## src/rtl/wptr_side_rptr_decoder_if.sv

```systemverilog
// Signal bundle between the write-side producer/pointer logic and the read-pointer receiver.
// The master drives the raw pointers and error clear; the slave returns synchronized status.
interface wptr_side_rptr_decoder_if #(
    parameter int PTR_WIDTH = 3
);
    logic [PTR_WIDTH:0] g_rptr;
    logic [PTR_WIDTH:0] b_wptr;
    logic               err_clr;
    logic [PTR_WIDTH:0] g_rptr_sync;
    logic [PTR_WIDTH:0] b_rptr_sync;
    logic [PTR_WIDTH:0] wlevel;
    logic               almost_full;
    logic               gray_err;
    logic               lvl_err;

    modport master (
        output g_rptr,
        output b_wptr,
        output err_clr,
        input  g_rptr_sync,
        input  b_rptr_sync,
        input  wlevel,
        input  almost_full,
        input  gray_err,
        input  lvl_err
    );

    modport slave (
        input  g_rptr,
        input  b_wptr,
        input  err_clr,
        output g_rptr_sync,
        output b_rptr_sync,
        output wlevel,
        output almost_full,
        output gray_err,
        output lvl_err
    );
endinterface

```

## src/rtl/wptr_side_rptr_decoder.sv

```systemverilog
// Write-domain receiver for the Gray read pointer: synchronizes, decodes, and derives
// a pessimistic fill level with almost-full and two sticky integrity flags.
module wptr_side_rptr_decoder #(
    parameter int PTR_WIDTH   = 3,
    parameter int SYNC_STAGES = 2,
    parameter int AF_THRESH   = 6
) (
    input  logic                   wclk,
    input  logic                   wrst_n,
    wptr_side_rptr_decoder_if.slave bus
);
    localparam int W = PTR_WIDTH + 1;
    localparam logic [W-1:0] ZERO_W    = {W{1'b0}};
    localparam logic [W-1:0] ONE_W     = {{(W-1){1'b0}}, 1'b1};
    localparam logic [W-1:0] DEPTH_LVL = {1'b1, {PTR_WIDTH{1'b0}}};
    localparam logic [W-1:0] AF_LVL    = W'(AF_THRESH);

    function automatic logic [W-1:0] gray_to_bin(input logic [W-1:0] g);
        logic [W-1:0] b;
        b = g;
        for (int i = W - 2; i >= 0; i--) begin
            b[i] = b[i+1] ^ g[i];
        end
        return b;
    endfunction

    // True when more than one bit is set (clearing the lowest set bit leaves something).
    function automatic logic multi_bit(input logic [W-1:0] d);
        return ((d & (d - ONE_W)) != ZERO_W);
    endfunction

    logic [SYNC_STAGES-1:0][W-1:0] sync_q, sync_d;
    logic [W-1:0] g_prev_q, g_prev_d;
    logic [W-1:0] b_rptr_q, b_rptr_d;
    logic [W-1:0] wlevel_q, wlevel_d;
    logic         almost_full_q, almost_full_d;
    logic         gray_err_q, gray_err_d;
    logic         lvl_err_q, lvl_err_d;

    logic [W-1:0] g_sync_s;
    logic [W-1:0] lvl_next_s;
    logic         gray_hit_s;
    logic         lvl_hit_s;

    assign g_sync_s = sync_q[SYNC_STAGES-1];

    // Next-state for the synchronizer chain, decode and level path.
    always_comb begin
        sync_d        = {sync_q[SYNC_STAGES-2:0], bus.g_rptr};
        g_prev_d      = g_sync_s;
        b_rptr_d      = gray_to_bin(g_sync_s);
        lvl_next_s    = bus.b_wptr - b_rptr_q;
        wlevel_d      = lvl_next_s;
        almost_full_d = (lvl_next_s >= AF_LVL);
    end

    // Sticky error flags; a fresh detection outranks a simultaneous clear.
    always_comb begin
        gray_hit_s = multi_bit(g_sync_s ^ g_prev_q);
        lvl_hit_s  = (lvl_next_s > DEPTH_LVL);
        gray_err_d = gray_err_q;
        lvl_err_d  = lvl_err_q;
        if (gray_hit_s) begin
            gray_err_d = 1'b1;
        end else if (bus.err_clr) begin
            gray_err_d = 1'b0;
        end else begin
            gray_err_d = gray_err_q;
        end
        if (lvl_hit_s) begin
            lvl_err_d = 1'b1;
        end else if (bus.err_clr) begin
            lvl_err_d = 1'b0;
        end else begin
            lvl_err_d = lvl_err_q;
        end
    end

    always_ff @(posedge wclk or negedge wrst_n) begin
        if (!wrst_n) begin
            sync_q        <= '0;
            g_prev_q      <= ZERO_W;
            b_rptr_q      <= ZERO_W;
            wlevel_q      <= ZERO_W;
            almost_full_q <= 1'b0;
            gray_err_q    <= 1'b0;
            lvl_err_q     <= 1'b0;
        end else begin
            sync_q        <= sync_d;
            g_prev_q      <= g_prev_d;
            b_rptr_q      <= b_rptr_d;
            wlevel_q      <= wlevel_d;
            almost_full_q <= almost_full_d;
            gray_err_q    <= gray_err_d;
            lvl_err_q     <= lvl_err_d;
        end
    end

    assign bus.g_rptr_sync = g_sync_s;
    assign bus.b_rptr_sync = b_rptr_q;
    assign bus.wlevel      = wlevel_q;
    assign bus.almost_full = almost_full_q;
    assign bus.gray_err    = gray_err_q;
    assign bus.lvl_err     = lvl_err_q;

endmodule
```

## src/flat_wrapper.sv

```systemverilog
// flat-port wrapper written by rule: the top's interface ports become plain ports
module wptr_side_rptr_decoder_flat 
#(
    parameter int PTR_WIDTH   = 3,
    parameter int SYNC_STAGES = 2,
    parameter int AF_THRESH   = 6
)
  (wclk, wrst_n, bus_g_rptr, bus_b_wptr, bus_err_clr, bus_g_rptr_sync, bus_b_rptr_sync, bus_wlevel, bus_almost_full, bus_gray_err, bus_lvl_err);
  wptr_side_rptr_decoder_if #(.PTR_WIDTH(PTR_WIDTH)) bus_i ();
  input  logic wclk;
  input  logic wrst_n;
  input wire logic [$bits(bus_i.g_rptr)-1:0] bus_g_rptr;
  input wire logic [$bits(bus_i.b_wptr)-1:0] bus_b_wptr;
  input wire logic [$bits(bus_i.err_clr)-1:0] bus_err_clr;
  output wire logic [$bits(bus_i.g_rptr_sync)-1:0] bus_g_rptr_sync;
  output wire logic [$bits(bus_i.b_rptr_sync)-1:0] bus_b_rptr_sync;
  output wire logic [$bits(bus_i.wlevel)-1:0] bus_wlevel;
  output wire logic [$bits(bus_i.almost_full)-1:0] bus_almost_full;
  output wire logic [$bits(bus_i.gray_err)-1:0] bus_gray_err;
  output wire logic [$bits(bus_i.lvl_err)-1:0] bus_lvl_err;
  assign bus_i.g_rptr = bus_g_rptr;
  assign bus_i.b_wptr = bus_b_wptr;
  assign bus_i.err_clr = bus_err_clr;
  assign bus_g_rptr_sync = bus_i.g_rptr_sync;
  assign bus_b_rptr_sync = bus_i.b_rptr_sync;
  assign bus_wlevel = bus_i.wlevel;
  assign bus_almost_full = bus_i.almost_full;
  assign bus_gray_err = bus_i.gray_err;
  assign bus_lvl_err = bus_i.lvl_err;
  wptr_side_rptr_decoder #(.PTR_WIDTH(PTR_WIDTH), .SYNC_STAGES(SYNC_STAGES), .AF_THRESH(AF_THRESH)) u_core (.wclk(wclk), .wrst_n(wrst_n), .bus(bus_i));
endmodule
```

## config.mk

```make
export PLATFORM = ihp-sg13g2
export DESIGN_NAME = wptr_side_rptr_decoder_flat
export DESIGN_NICKNAME = d
export VERILOG_FILES = /design/src/rtl/wptr_side_rptr_decoder_if.sv /design/src/rtl/wptr_side_rptr_decoder.sv /design/src/flat_wrapper.sv
export SDC_FILE = /design/constraint.sdc
export NUM_CORES = 1
export LEC_CHECK = 0
export BUFFER_PORTS_ARGS = -buffer_cell sg13g2_buf_2
export CAP_MARGIN = 20
export CORE_MARGIN = 20
export CORE_UTILIZATION = 32
export DETAILED_ROUTE_END_ITERATION = 8
export PLACE_DENSITY = 0.5
export SYNTH_ARGS = -nofsm -noshare
export SYNTH_HDL_FRONTEND = slang
export SYNTH_SLANG_ARGS = --single-unit
```

## constraint.sdc

```tcl
create_clock -name wclk -period 1.7 [get_ports wclk]
set_input_delay 0.255 -clock wclk [delete_from_list [all_inputs] [get_ports wclk]]
set_output_delay 0.255 -clock wclk [all_outputs]
set_load 0.02 [all_outputs]
```

==> summary.md, run 1 <==
| Metric | Value |
|---|---|
| Post-route DRC | 0 |
| RR Startpoint | u_core.bus.b_rptr_sync[1] |
| Skew final | 0.00460 ns |
| Die W | 113 um |
| Worst vdd ir | 5910 uV |
| Filler cells | 305 |
| P_leak | 192 nW |
| Hold_buf cts | 0 |
| Dpl ws | 0.666 ns |
| Routed Metal4 length | 52 um |
| DR vias | 629 |
| Port bufs | 25 |
| Area leader, netlist | dfrbpq_1 |
| Final Cycle Share | 54.7% |
| Min Tclk post-route | 0.930 ns |
| Critical Path Sink Type | primary output |
| # resized after CTS | 0 |
| Initial drt markers | 32 |
| Clock latency on the worst-skew pair | 0.19 ns |
| Seq/Total Area, Yosys | 63.5% |
| Final hold viol count | 0 |
| First-pass GRT wire length | 4410 um |
| Height of the die | 113 um |
| Final nets | 126 |
| Cell area after layout | 0.00201 mm^2 |
| Status | completed |
| WS Path Type | register to primary output |
| Vias/cell | 5.47 |
| Most frequent cells in the layout | 25 x buf_2, 22 x dfrbpq_1, 7 x xor2_1 |
| Clock buffer count from CTS | 5 |
| Count of final max-slew check failures | 0 |
| Site Rows | 18 |
| HPWL Detailed | 2170 um |
| Synth top area cells | dfrbpq_1 63%, xor2_1 6.0%, xnor2_1 5.1%, o21ai_1 3.2%, a21oi_1 2.1% |
| Finished Core Util | 40.8% |
| GRT overflow | 0 |
| Area growth syn-to-layout | 18.6% |
| Cells after Synth | 82 |
| CTS tree | done |
| Worst setup margin | 0.770 ns |
| Crit path max fanout | 5 |
| F_max | 1.08 GHz |
| Vias in the first global route | 679 |
| CP startpoint | u_core.bus.b_rptr_sync[2] |
| Core box area | 0.00493 mm^2 |
| Setup violators final | 0 |
| Ys Warns | 1 |
| DR WL Metal3 | 1200 um |
| Post-DR wirelength/cell | 24.6 um |
| Worst setup SP type | register |
| HP Class | input port to register |
| CP Data Required Time | 1.44 ns |
| Pins over their fanout limit | 0 |
| Setup TNS | 0 ns |
| Net Count, Synth | 93 |
| Share of the synthesized area in the top cell type | 63.5% |
| Total GRT Usage | 3.37% |
| Netlist cell types | 23 |
| RePlAce Congestion | 0.491 |
| Most common cell after layout, fill and taps aside | buf_2 |
| Slew HR | 90.0% |
| Total of max-cap violations | 0 |
| CTS Sinks | 22 |
| Initial antenna violation count | 0 |
| Min-delay src | bus_g_rptr[0] |
| DP Area | 0.00193 mm^2 |
| Drt first pass iters | 4 |
| Mapped Area | 0.00170 mm^2 |
| Clk slew on worst S/H paths | 0.04 ns |
| Mean post-synth cell area | 20.7 um^2 |
| Actual slew at the worst max-slew pin | 0.251 ns |
| WP data arrival | 0.67 ns |
| PwrDens | 589 mW/mm^2 |
| Pin count of the biggest net entering global routing | 9 |
| Routed WL | 2830 um |
| Proportion of layout cells with a drive suffix above 1 | 28.7% |
| ANT nets after route | 0 |
| Ant. Diodes | 0 |
| FF+latch count, synth | 22 |
| Synth Flop Type | dfrbpq_1 |
| Clock root cell | buf_4 |
| Post-CTS Setup Repair Bufs | 0 |
| # Taps | 0 |
| H-tree depth | 2 |
| Die Area | 0.0127 mm^2 |
| RSZ-0062 raised after global routing | false |
| WL Metal2 | 1580 um |
| Clock Tree Buf Depth | 2 |
| I/O pins | 26 |
| Starting Density | 34.4% |
[kinds of logic after synthesis]
kind of cell	after synthesis	share of synthesized area, %
AO/OA/AOI/OAI	16	9.82
XOR/XNOR	13	11.1
buffers and inverters	6	2.35
flip-flops	22	63.5
AND/OR/NAND/NOR	25	13.2
[metrics by stage]
step                      cells  hold WS, ns  total power [mW]
final                       115        0.151              1.19
after global routing        115        0.130              1.24
after CTS                   115        0.143              1.20
after detailed placement    108        0.184             0.973
after global placement      108        0.186             0.972
after floorplan              82        0.184             0.896
[final cells by class]
type,count,area [um^2],area share [%]
inverter,3,16.3,0.811
sequential,22,1080,53.5
multi-input combinational,54,581,28.8
clock inverter,2,10.9,0.541
timing repair buffer,29,256,12.7
clock buffer,5,72.6,3.60
[where the power goes]
part / switching [mW] / internal (mW)
sequential: 0.0197 / 0.760
combinational: 0.103 / 0.0775
clock: 0.113 / 0.112
total: 0.236 / 0.950
[sequential cells by signal, summed over array words and instances (netlist names)]
signal / count
u_core.bus.b_rptr_sync: 4
u_core.bus.g_rptr_sync: 4
u_core.bus.wlevel: 4
u_core.sync_d: 4
u_core.g_prev_q: 3
u_core.bus.almost_full: 1
u_core.bus.gray_err: 1
u_core.bus.lvl_err: 1
[layer usage]
| layer | share of wire (%) | global-route usage (%) |
|---|---|---|
| Metal2 | 56 | 9.18 |
| Metal3 | 42 | 4.86 |
| Metal4 | 1.8 | 0.0386 |
| Metal5 | 0 | 0 |
[Yosys cell counts, types with 2 or more instances]
| master | number |
|---|---|
| o21ai_1 | 6 |
| dfrbpq_1 | 22 |
| xor2_1 | 7 |
| a221oi_1 | 2 |
| inv_1 | 3 |
| a22oi_1 | 3 |
| nor2b_1 | 2 |
| buf_1 | 2 |
| a21oi_1 | 4 |
| nor2_1 | 5 |
| nand2b_1 | 4 |
| nand2_1 | 4 |
| xnor2_1 | 6 |
| nand3_1 | 3 |
[final timing paths]
kind / endpoint / slack, ns / cells past startpoint
setup / recovery: bus_b_rptr_sync[2] / 0.77 / 2
hold / removal: u_core.sync_d[4] / 0.15 / 1
setup reg to reg: u_core.bus.lvl_err / 0.79 / 5
hold reg to reg: u_core.bus.g_rptr_sync[2] / 0.20 / 0
max in group asynchronous: u_core.bus.b_rptr_sync[3] / 1.07 / 2
min in group asynchronous: u_core.bus.g_rptr_sync[1] / 0.31 / 1
[worst max-delay path, cell delays in order, from the launching register on]
cell and delay, ns:
dfrbpq_1 0.22, buf_1 0.14, buf_2 0.13
Power figures use the tool's default switching activity.
==> run 2, diff against run 1 <==
- clock period: 1.7 -> 0.9 ns (I/O delays scaled with it)
==> run 2 against run 1 <==
Compared with the run above:
- setup slack worse by 0.75 ns
- clock power up 86%
- hold slack worse by 0.12 ns
- core utilization up 1.4 points
- critical path type is now register to register
- wire length up 3.9%
- sequential power up 90%
- via count up 13%
- combinational power up 100%
- largest cell class unchanged
- sequential share of layout area down 1.6 points
- first-iteration DRC count down 47%
==> summary.md, run 2 (same netlist as run 1, synthesis figures left out) <==
| Metric | Value |
|---|---|
| Status | completed |
| Height of the die | 113 um (unchanged) |
| ANT nets after route | 0 (unchanged) |
| Switch share | 19.9% (about the same) |
| Most frequent cells in the layout | 28 x buf_2, 20 x dfrbpq_1, 9 x buf_1 |
| Drt first pass iters | 4 (unchanged) |
| Area growth syn-to-layout | 22.5% |
| Sequential share of power | 65.4% (-0.4 points) |
| Starting Density | 34.4% (unchanged) |
| Die Area | 0.0127 mm^2 (unchanged) |
| Pin count of the biggest net entering global routing | 9 (unchanged) |
| Site Rows | 18 (unchanged) |
| Ant. Diodes | 0 (unchanged) |
| Worst vdd ir | 16400 uV (+180%) |
| PwrDens | 1090 mW/mm^2 (+84%) |
| Worst path buffer plus inverter count | 0 (-2) |
| Count of final max-slew check failures | 0 (unchanged) |
| Setup violators final | 0 (unchanged) |
| Min Tclk post-route | 0.883 ns |
| Vias in the first global route | 746 (+9.9%) |
| Slowest CP cell | dfrbpq_2 |
| Final Cycle Share | 98.1% |
| Internal power | 1.81 mW (+91%) |
| Final hold viol count | 0 (unchanged) |
| Slew HR | 93.4% (+3.4 points) |
| Total of max-cap violations | 0 (unchanged) |
| Worst setup margin | 0.0175 ns (-0.753 ns) |
| Filler cells | 314 (+3.0%) |
| F_max | 1.13 GHz |
| Clk slew on worst S/H paths | 0.04 ns (about the same) |
| H-tree depth | 2 (unchanged) |
| WP data arrival | 0.96 ns (+0.29 ns) |
| Reg area | 0.00108 mm^2 (+0.34%) |
| Critical Path Sink Type | register |
| Clock latency on the worst-skew pair | 0.19 ns (about the same) |
| Port bufs | 25 (unchanged) |
| Most common cell after layout, fill and taps aside | buf_2 |
| Initial drt markers | 17 (-47%) |
| Pins over their fanout limit | 0 (unchanged) |
| CP peak stage delay | 0.20 ns (-0.02 ns) |
| Initial antenna violation count | 0 (unchanged) |
| Actual slew at the worst max-slew pin | 0.165 ns (-0.0857 ns) |
| # Taps | 0 (unchanged) |
| Skew final | 0.00324 ns (-0.00136 ns) |
| P_leak | 187 nW (-2.9%) |
| CP delay by family, top | simple AND/OR/NAND/NOR gates |
| CTS Sinks | 22 (unchanged) |
| Total GRT Usage | 3.36% (-0.0083 points) |
| CTS tree | done |
| Routed WL | 2940 um (+3.9%) |
| Vias/cell | 5.80 (+6.0%) |
| Clock power share | 18.5% (-0.5 points) |
| Clock Tree Buf Depth | 2 (unchanged) |
| HP Class | input port to register |
| Post-DR wirelength/cell | 23.9 um (-2.9%) |
| Gate power share | 16.0% (+0.8 points) |
| Crit-path cells | nand2b_2, nor2_2, o21ai_1, a221oi_1, nand2b_1 |
| DR vias | 713 (+13%) |
| GRT overflow | 0 (unchanged) |
| RSZ-0062 raised after global routing | true |
| Core box area | 0.00493 mm^2 (unchanged) |
| WS Path Type | register to register |
| Net Switching | 0.448 mW (+90%) |
| Proportion of layout cells with a drive suffix above 1 | 30.9% (+2.2 points) |
| CP Data Required Time | 0.97 ns (-0.47 ns) |
| RePlAce Congestion | 0.493 (+0.49%) |
| Crit path max fanout | 5 (unchanged) |
| Final nets | 134 (+6.3%) |
| I/O pins | 26 (unchanged) |
| HPWL Detailed | 2290 um (+5.6%) |
| Worst setup SP type | register |
| Dpl ws | -0.0138 ns (-0.680 ns) |
| Die W | 113 um (unchanged) |
| Clock root cell | buf_4 |
| Clock buffer count from CTS | 5 (unchanged) |
| Setup TNS | 0 ns (unchanged) |
| Post-route DRC | 0 (unchanged) |
| First-pass GRT wire length | 4420 um (+0.16%) |
| Multi-input combinational cell area | 581 um^2 (unchanged) |
-- run 2: cell type report --
type,instances,area share [%]
clock buffers,5,3.49
clock inverters,2,0.523
repair buffers,37,15.3
multi-input cells,54,27.9
inverters,3,0.785
flip-flops and latches,22,52.0
-- run 2: per-layer routing --
| metal | GRT usage (%) | routed length [um] | vias up |
|---|---|---|---|
| Metal4 | 0.231 | 147 | 0 |
| Metal3 | 5.26 | 1210 | 25 |
| Metal2 | 8.40 | 1590 | 312 |
| Metal5 | 0 | 0 | - |
| Metal1 | - | - | 376 |
-- run 2: worst paths after layout --
kind,from,end,slack (ns),cells after the start
max in group asynchronous,wrst_n,u_core.bus.g_rptr_sync[0],0.54,2
worst max register to register,u_core.bus.b_rptr_sync[0],u_core.bus.lvl_err,0.02,5
worst min-delay path,bus_g_rptr[0],u_core.sync_d[4],0.03,1
worst max-delay path,u_core.bus.b_rptr_sync[0],u_core.bus.lvl_err,0.02,5
worst min register to register,u_core.sync_d[4],u_core.bus.g_rptr_sync[0],0.20,0
min in group asynchronous,wrst_n,u_core.sync_d[7],0.15,1
-- run 2: power by group through the flow --
stage | clock (mW) | sequential [mW] | combinational, mW
final | 0.418 | 1.48 | 0.362
after detailed placement | 0 | 1.49 | 0.359
after global routing | 0.468 | 1.49 | 0.397
after CTS | 0.434 | 1.48 | 0.360
after global placement | 0 | 1.49 | 0.357
after floorplan | 0 | 1.55 | 0.146
-- run 2: what timing repair did --
item | CTS | global route
resized for setup | 0 | 3
endpoints found under the hold margin | 0 | 0
setup buffers | 0 | 3
hold buffers | 0 | 0
setup endpoints to repair | 0 | 3
-- run 2: stage by stage --
stage	instances	utilization, %	instance area (um^2)	hold WS (ns)	power (mW)
after CTS	120	41.6	2050	0.0248	2.27
after detailed placement	113	40.0	1970	0.185	1.85
final	123	42.2	2080	0.0310	2.26
after global routing	123	42.2	2080	0.0146	2.35
after global placement	113	40.0	1970	0.184	1.84
after floorplan	82	-	1700	0.167	1.69
